`src/rtl/dmem_pkg.sv`:
```
// Shared types for the data-memory arbiter: FSM states, access owner and default widths.
package dmem_pkg;

    localparam int DEF_ADDR_W = 32;
    localparam int DEF_DATA_W = 32;

    typedef enum logic [1:0] {
        ARB_IDLE   = 2'd0,
        ARB_BUSY_P = 2'd1,
        ARB_BUSY_D = 2'd2
    } arb_state_e;

    typedef enum logic {
        OWN_P = 1'b0,
        OWN_D = 1'b1
    } owner_e;

endpackage

```
`src/rtl/dmem_arbiter.sv`:
```
// Shares the single-port data memory between the pipeline MEM stage and a DMA/debug master,
// sequencing each access over MEM_LAT cycles with an aging counter bounding DMA starvation.
module dmem_arbiter
    import dmem_pkg::*;
#(
    parameter int ADDR_W     = DEF_ADDR_W,
    parameter int DATA_W     = DEF_DATA_W,
    parameter int MEM_LAT    = 2,
    parameter int STARVE_MAX = 4
) (
    input  logic              clk,
    input  logic              reset,
    input  logic              p_read,
    input  logic              p_write,
    input  logic [ADDR_W-1:0] p_addr,
    input  logic [DATA_W-1:0] p_wdata,
    output logic [DATA_W-1:0] p_rdata,
    output logic              p_done,
    output logic              p_stall,
    input  logic              d_req,
    input  logic              d_we,
    input  logic [ADDR_W-1:0] d_addr,
    input  logic [DATA_W-1:0] d_wdata,
    output logic              d_ack,
    output logic [DATA_W-1:0] d_rdata,
    output logic              m_read_en,
    output logic              m_write_en,
    output logic [ADDR_W-1:0] m_addr,
    output logic [DATA_W-1:0] m_wdata,
    input  logic [DATA_W-1:0] m_rdata
);

    localparam int CNT_W = $clog2(MEM_LAT + 1);
    localparam int STV_W = $clog2(STARVE_MAX + 1);
    localparam logic [CNT_W-1:0] LAST    = CNT_W'(MEM_LAT - 1);
    localparam logic [STV_W-1:0] STV_MAX = STV_W'(STARVE_MAX);

    arb_state_e        state_q, state_d;
    logic [CNT_W-1:0]  cnt_q, cnt_d;
    logic [STV_W-1:0]  starve_q, starve_d;
    logic [ADDR_W-1:0] addr_q, addr_d;
    logic [DATA_W-1:0] wdata_q, wdata_d;
    logic              we_q, we_d;
    logic              d_ack_q, d_ack_d;
    logic [DATA_W-1:0] d_rdata_q, d_rdata_d;

    logic              p_req, d_live, is_idle, gnt_p, gnt_d, last_cyc, p_fin, d_fin;
    logic              mem_re, mem_we;
    logic [ADDR_W-1:0] mem_addr;
    logic [DATA_W-1:0] mem_wdata;
    owner_e            own;

    // d_req is still held high during its own d_ack cycle; it must not be seen as a new request.
    assign p_req    = p_read | p_write;
    assign d_live   = d_req & ~d_ack_q;
    assign is_idle  = (state_q == ARB_IDLE);
    assign own      = (d_live && (starve_q == STV_MAX || !p_req)) ? OWN_D : OWN_P;
    assign gnt_p    = is_idle & p_req  & (own == OWN_P);
    assign gnt_d    = is_idle & d_live & (own == OWN_D);
    assign last_cyc = (cnt_q == LAST);
    assign p_fin    = last_cyc & (gnt_p | (state_q == ARB_BUSY_P));
    assign d_fin    = last_cyc & (gnt_d | (state_q == ARB_BUSY_D));

    always_comb begin
        state_d   = state_q;
        cnt_d     = cnt_q;
        addr_d    = addr_q;
        wdata_d   = wdata_q;
        we_d      = we_q;
        mem_re    = 1'b0;
        mem_we    = 1'b0;
        mem_addr  = '0;
        mem_wdata = '0;
        case (state_q)
            ARB_IDLE: begin
                if (gnt_p || gnt_d) begin
                    mem_addr  = gnt_d ? d_addr  : p_addr;
                    mem_wdata = gnt_d ? d_wdata : p_wdata;
                    mem_we    = gnt_d ? d_we    : p_write;
                    mem_re    = !mem_we;
                    if (MEM_LAT > 1) begin
                        state_d = gnt_d ? ARB_BUSY_D : ARB_BUSY_P;
                        cnt_d   = CNT_W'(1);
                        addr_d  = mem_addr;
                        wdata_d = mem_wdata;
                        we_d    = mem_we;
                    end
                end
            end
            default: begin
                mem_addr  = addr_q;
                mem_wdata = wdata_q;
                mem_we    = we_q;
                mem_re    = !we_q;
                if (last_cyc) begin
                    state_d = ARB_IDLE;
                    cnt_d   = '0;
                end else begin
                    cnt_d = cnt_q + 1'b1;
                end
            end
        endcase
    end

    // Aging only counts cycles where DMA actually loses; its own access does not age it.
    always_comb begin
        if (d_live && !gnt_d && state_q != ARB_BUSY_D)
            starve_d = (starve_q == STV_MAX) ? starve_q : starve_q + 1'b1;
        else
            starve_d = '0;
    end

    assign d_ack_d   = d_fin;
    assign d_rdata_d = d_fin ? m_rdata : d_rdata_q;

    always_ff @(posedge clk or negedge reset) begin
        if (!reset) begin
            state_q   <= ARB_IDLE;
            cnt_q     <= '0;
            starve_q  <= '0;
            d_ack_q   <= 1'b0;
            d_rdata_q <= '0;
        end else begin
            state_q   <= state_d;
            cnt_q     <= cnt_d;
            starve_q  <= starve_d;
            d_ack_q   <= d_ack_d;
            d_rdata_q <= d_rdata_d;
        end
    end

    always_ff @(posedge clk) begin
        addr_q  <= addr_d;
        wdata_q <= wdata_d;
        we_q    <= we_d;
    end

    // Gating with reset aborts an in-flight access in the same cycle reset asserts.
    assign m_read_en  = reset & mem_re;
    assign m_write_en = reset & mem_we;
    assign m_addr     = reset ? mem_addr  : '0;
    assign m_wdata    = reset ? mem_wdata : '0;
    assign p_done     = reset & p_fin;
    assign p_stall    = p_req & ~p_done;
    assign p_rdata    = m_rdata;
    assign d_ack      = d_ack_q;
    assign d_rdata    = d_rdata_q;

endmodule

```
`config.mk`:
```
export PLATFORM = ihp-sg13g2
export DESIGN_NAME = dmem_arbiter
export DESIGN_NICKNAME = d
export VERILOG_FILES = /design/src/rtl/dmem_pkg.sv /design/src/rtl/dmem_arbiter.sv
export SDC_FILE = /design/constraint.sdc
export NUM_CORES = 1
export LEC_CHECK = 0
export BUFFER_PORTS_ARGS = -buffer_cell sg13g2_buf_2
export CORE_MARGIN = 24
export CORE_UTILIZATION = 53
export DETAILED_ROUTE_END_ITERATION = 10
export PLACE_DENSITY = 0.88
export SLEW_MARGIN = 20
export SYNTH_ARGS = -nofsm -noshare
export SYNTH_HDL_FRONTEND = slang
export SYNTH_SLANG_ARGS = --single-unit
export TNS_END_PERCENT = 30
```
`constraint.sdc`:
```
create_clock -name clk -period 4.22 [get_ports clk]
set_clock_uncertainty 0.2 [all_clocks]
set_input_delay 0.422 -clock clk [delete_from_list [all_inputs] [get_ports clk]]
set_output_delay 0.422 -clock clk [all_outputs]
set_load 0.1 [all_outputs]
```
==> flow_metrics.env <==
export IMPL_synth_yosys_seq_area_share_pct=47.95
export IMPL_fin_tns_setup_ps=0
export IMPL_postCtsSetupRepairBufs=0
export IMPL_min_path_type="flop to flop"
export IMPL_first_pass_grt_wire_length_mm=40.15
export IMPL_layout_cells_most_common_list="sg13g2_buf_2 (299), sg13g2_mux2_1 (160), sg13g2_dfrbpq_1 (105), sg13g2_a21o_1 (66), sg13g2_tiehi (65)"
export IMPL_holdBufCountCts=0
export IMPL_rsz0062_at_grt="no"
export IMPL_holdWs_ps=81.73
export IMPL_via_count_of_the_first_global_routing_pass=5218
export IMPL_fmax_mhz=338.0
export IMPL_area_delta_synth_final_pct=32.80
export IMPL_yosysWarningCount=1
export IMPL_core_um2=19330
export IMPL_h_tree_depth=4
export IMPL_pwr_density_cell_nw_per_um2=417.8
export IMPL_grt_max_degree=17
export IMPL_holdPathStages=1
export IMPL_clock_sinks=105
export IMPL_crit_type="flop to primary output"
export IMPL_routed_wire_length_per_instance_um=31.82
export IMPL_worst_endpoint_arrival_ps=2340
export IMPL_die_area_um2=36200
export IMPL_route_detailed_vias_per_inst=5.478
export IMPL_rrSetupSlack_ps=2070
export IMPL_synth_largest_type_area_fraction_pct=47.95
export IMPL_cts_inserted_buffers=17
export IMPL_cts_root_buffer="sg13g2_buf_8"
export IMPL_synth_area_um2=10730
export IMPL_final_min_clock_period_ps=2959
export IMPL_post_cts_resized=0
export IMPL_power_combinational_fraction_pct=48.8
export IMPL_setup_violations=0
export IMPL_run_status="finished, violations left"
export IMPL_worst_slew_margin_rel_pct=78.65
export IMPL_globalRouteOverflowTotal=0
export IMPL_vias=4832
export IMPL_required_ps=3600
export IMPL_cts_tree="done"
export IMPL_power_share_switching_pct=42.07
export IMPL_synth_largest_area_cell="sg13g2_dfrbpq_1"
export IMPL_post_route_drc_count=0
export IMPL_crit_path_max_fanout=8
export IMPL_timing_final_crit_share_pct=70.11
export IMPL_clkTransAtPathRegs_ps=30
export IMPL_drt_iter0_markers=204
export IMPL_internal_power_mw=3.448
export IMPL_rr_worst_depth=7
export IMPL_power_frac_clock_pct=14.5
export IMPL_violations="max-fanout violations"
export IMPL_io_pin_count=299
export IMPL_placedInstanceArea_um2=13460
export IMPL_die_extent_in_x_um=190.3
export IMPL_port_buffers=298
export IMPL_first_pass_iters=4
export IMPL_number_of_max_fanout_violations_in_the_final_report=1
export IMPL_ir_drop_uv=3647
export IMPL_finalNonFillerCells=882
export IMPL_synthesis_instances=516
export IMPL_synth_top_cells_by_area="sg13g2_dfrbpq_1 (48%), sg13g2_mux2_1 (27%), sg13g2_a21o_1 (7.8%), sg13g2_and2_1 (5.4%), sg13g2_buf_1 (2.8%)"
export IMPL_place_congestion=0.6445
export IMPL_drive_above_1_share_pct=36.05
export IMPL_maxSlewViolCount=0
export IMPL_synth_avg_cell_area_um2=20.79
export IMPL_final_antenna_net_count=0
export IMPL_design_power_total_mw=5.952
export IMPL_dp_cells=858
export IMPL_cellLeakagePower_nw=445.1
export IMPL_fin_nets=1043
export IMPL_worst_setup_path_start_kind="flop"
export IMPL_sequentialPowerShare_pct=36.7
export IMPL_post_route_cell_area_um2=14240
export IMPL_hold_violations=0
export IMPL_p_switching_mw=2.504
export IMPL_initial_core_util_pct=55.48
export IMPL_fillCellCount=805
export IMPL_diodes_inserted=0
export IMPL_well_tap_count=0
export IMPL_worstSkewPairLatency_ps=290
export IMPL_most_common_library_cell_in_the_layout_ignoring_fill_and_taps="sg13g2_buf_2"
export IMPL_dieHeight_um=190.3
export IMPL_max_cap_violations=0
export IMPL_synthDistinctLibCells=28
export IMPL_fp_row_count=36
export IMPL_yosys_register_bits=105
export IMPL_tightest_slew_ps=535.3
export IMPL_initial_antenna_violation_count=0
export IMPL_route_final_wire_length_mm=28.06
export IMPL_timing_critical_path_to_type="primary output"
export IMPL_grt_total_usage_pct=9.924
export IMPL_dpl_hpwl_mm=23.24
export IMPL_cts_path_max_buffers=2
[worst max-delay path, cell delays in order (launching register included)]
cell,delay [ps]
sg13g2_dfrbpq_1,190
sg13g2_nand2b_2,150
sg13g2_o21ai_1,180
sg13g2_nand3_1,490
sg13g2_buf_1,260
sg13g2_buf_1,230
sg13g2_mux2_1,200
sg13g2_a21o_1,120
sg13g2_buf_2,220
[flip-flops by register name (all words and copies together), names as in the netlist]
register,cells
addr_q,32
cnt_q,2
d_ack,1
d_rdata,32
starve_q,3
state_q,2
wdata_q,32
we_q,1
[worst paths after layout]
check	from	end
setup / recovery	starve_q[1]	m_wdata[25]
hold / removal	cnt_q[1]	cnt_q[1]
setup reg to reg	starve_q[1]	wdata_q[29]
hold reg to reg	cnt_q[1]	cnt_q[1]
max in group asynchronous	reset	d_rdata[26]
min in group asynchronous	reset	d_rdata[9]
[synthesized netlist by cell type]
master,count
sg13g2_nor2_2,1
sg13g2_xnor2_1,1
sg13g2_nor2_1,8
sg13g2_or3_1,1
sg13g2_or2_1,2
sg13g2_and2_1,64
sg13g2_and3_1,2
sg13g2_buf_2,16
sg13g2_xor2_1,1
sg13g2_nor3_1,5
sg13g2_or4_1,1
sg13g2_inv_1,3
sg13g2_o21ai_1,5
sg13g2_nand3_1,1
sg13g2_nand2b_2,1
sg13g2_a22oi_1,1
sg13g2_buf_16,6
sg13g2_mux2_1,160
sg13g2_buf_4,5
sg13g2_tiehi,1
sg13g2_nor4_1,1
sg13g2_buf_1,42
sg13g2_dfrbpq_1,105
sg13g2_nand2b_1,2
sg13g2_nand2_1,9
sg13g2_a21o_1,66
sg13g2_a21oi_1,2
sg13g2_nor2b_1,4
[cell families after synthesis]
group                     count (synthesis)  share of synthesized area, %
xor gates and xnor gates                  2                        0.2706
other                                     1                       0.06766
muxes                                   160                         27.06
DFF                                     105                         47.95
AOI/OAI and AO/OA                        74                         8.508
and+or+nand+nor                         102                         8.576
buffers and inverters                    72                         7.561
[stage by stage]
stage	util (%)	worst slack [ps]
6_report	73.68	1261
4_1_cts	73.68	1240
5_1_grt	73.68	1082
3_3_place_gp	69.60	1474
3_5_place_dp	69.60	1377
2_1_floorplan	-	1965
[routing by layer]
metal	track usage [%]	wire length, µm	vias up
Metal5	0	0	-
Metal1	-	-	2502
Metal3	16.78	13330	70
Metal4	0	374	0
Metal2	23.61	14350	2260
[power by group through the flow]
stage / clock, mW / sequential [mW] / combinational (mW)
detailed placement: 0 / 2.19 / 2.89
floorplan: 0 / 2.66 / 1.84
CTS: 0.874 / 2.19 / 2.91
finish: 0.863 / 2.19 / 2.90
global placement: 0 / 2.17 / 2.86
global route: 0.910 / 2.23 / 3.01
[final cells by class]
| type | instances | area, µm² | area share (%) |
|---|---|---|---|
| clock buffer | 17 | 749.3 | 5.260 |
| clock inverter | 7 | 38.10 | 0.2675 |
| inverter | 3 | 16.33 | 0.1146 |
| multi-input combinational | 338 | 4765 | 33.45 |
| sequential | 105 | 5144 | 36.11 |
| tie | 65 | 471.7 | 3.312 |
| timing repair buffer | 347 | 3061 | 21.49 |
No activity file was read; power rests on OpenSTA's default activity.
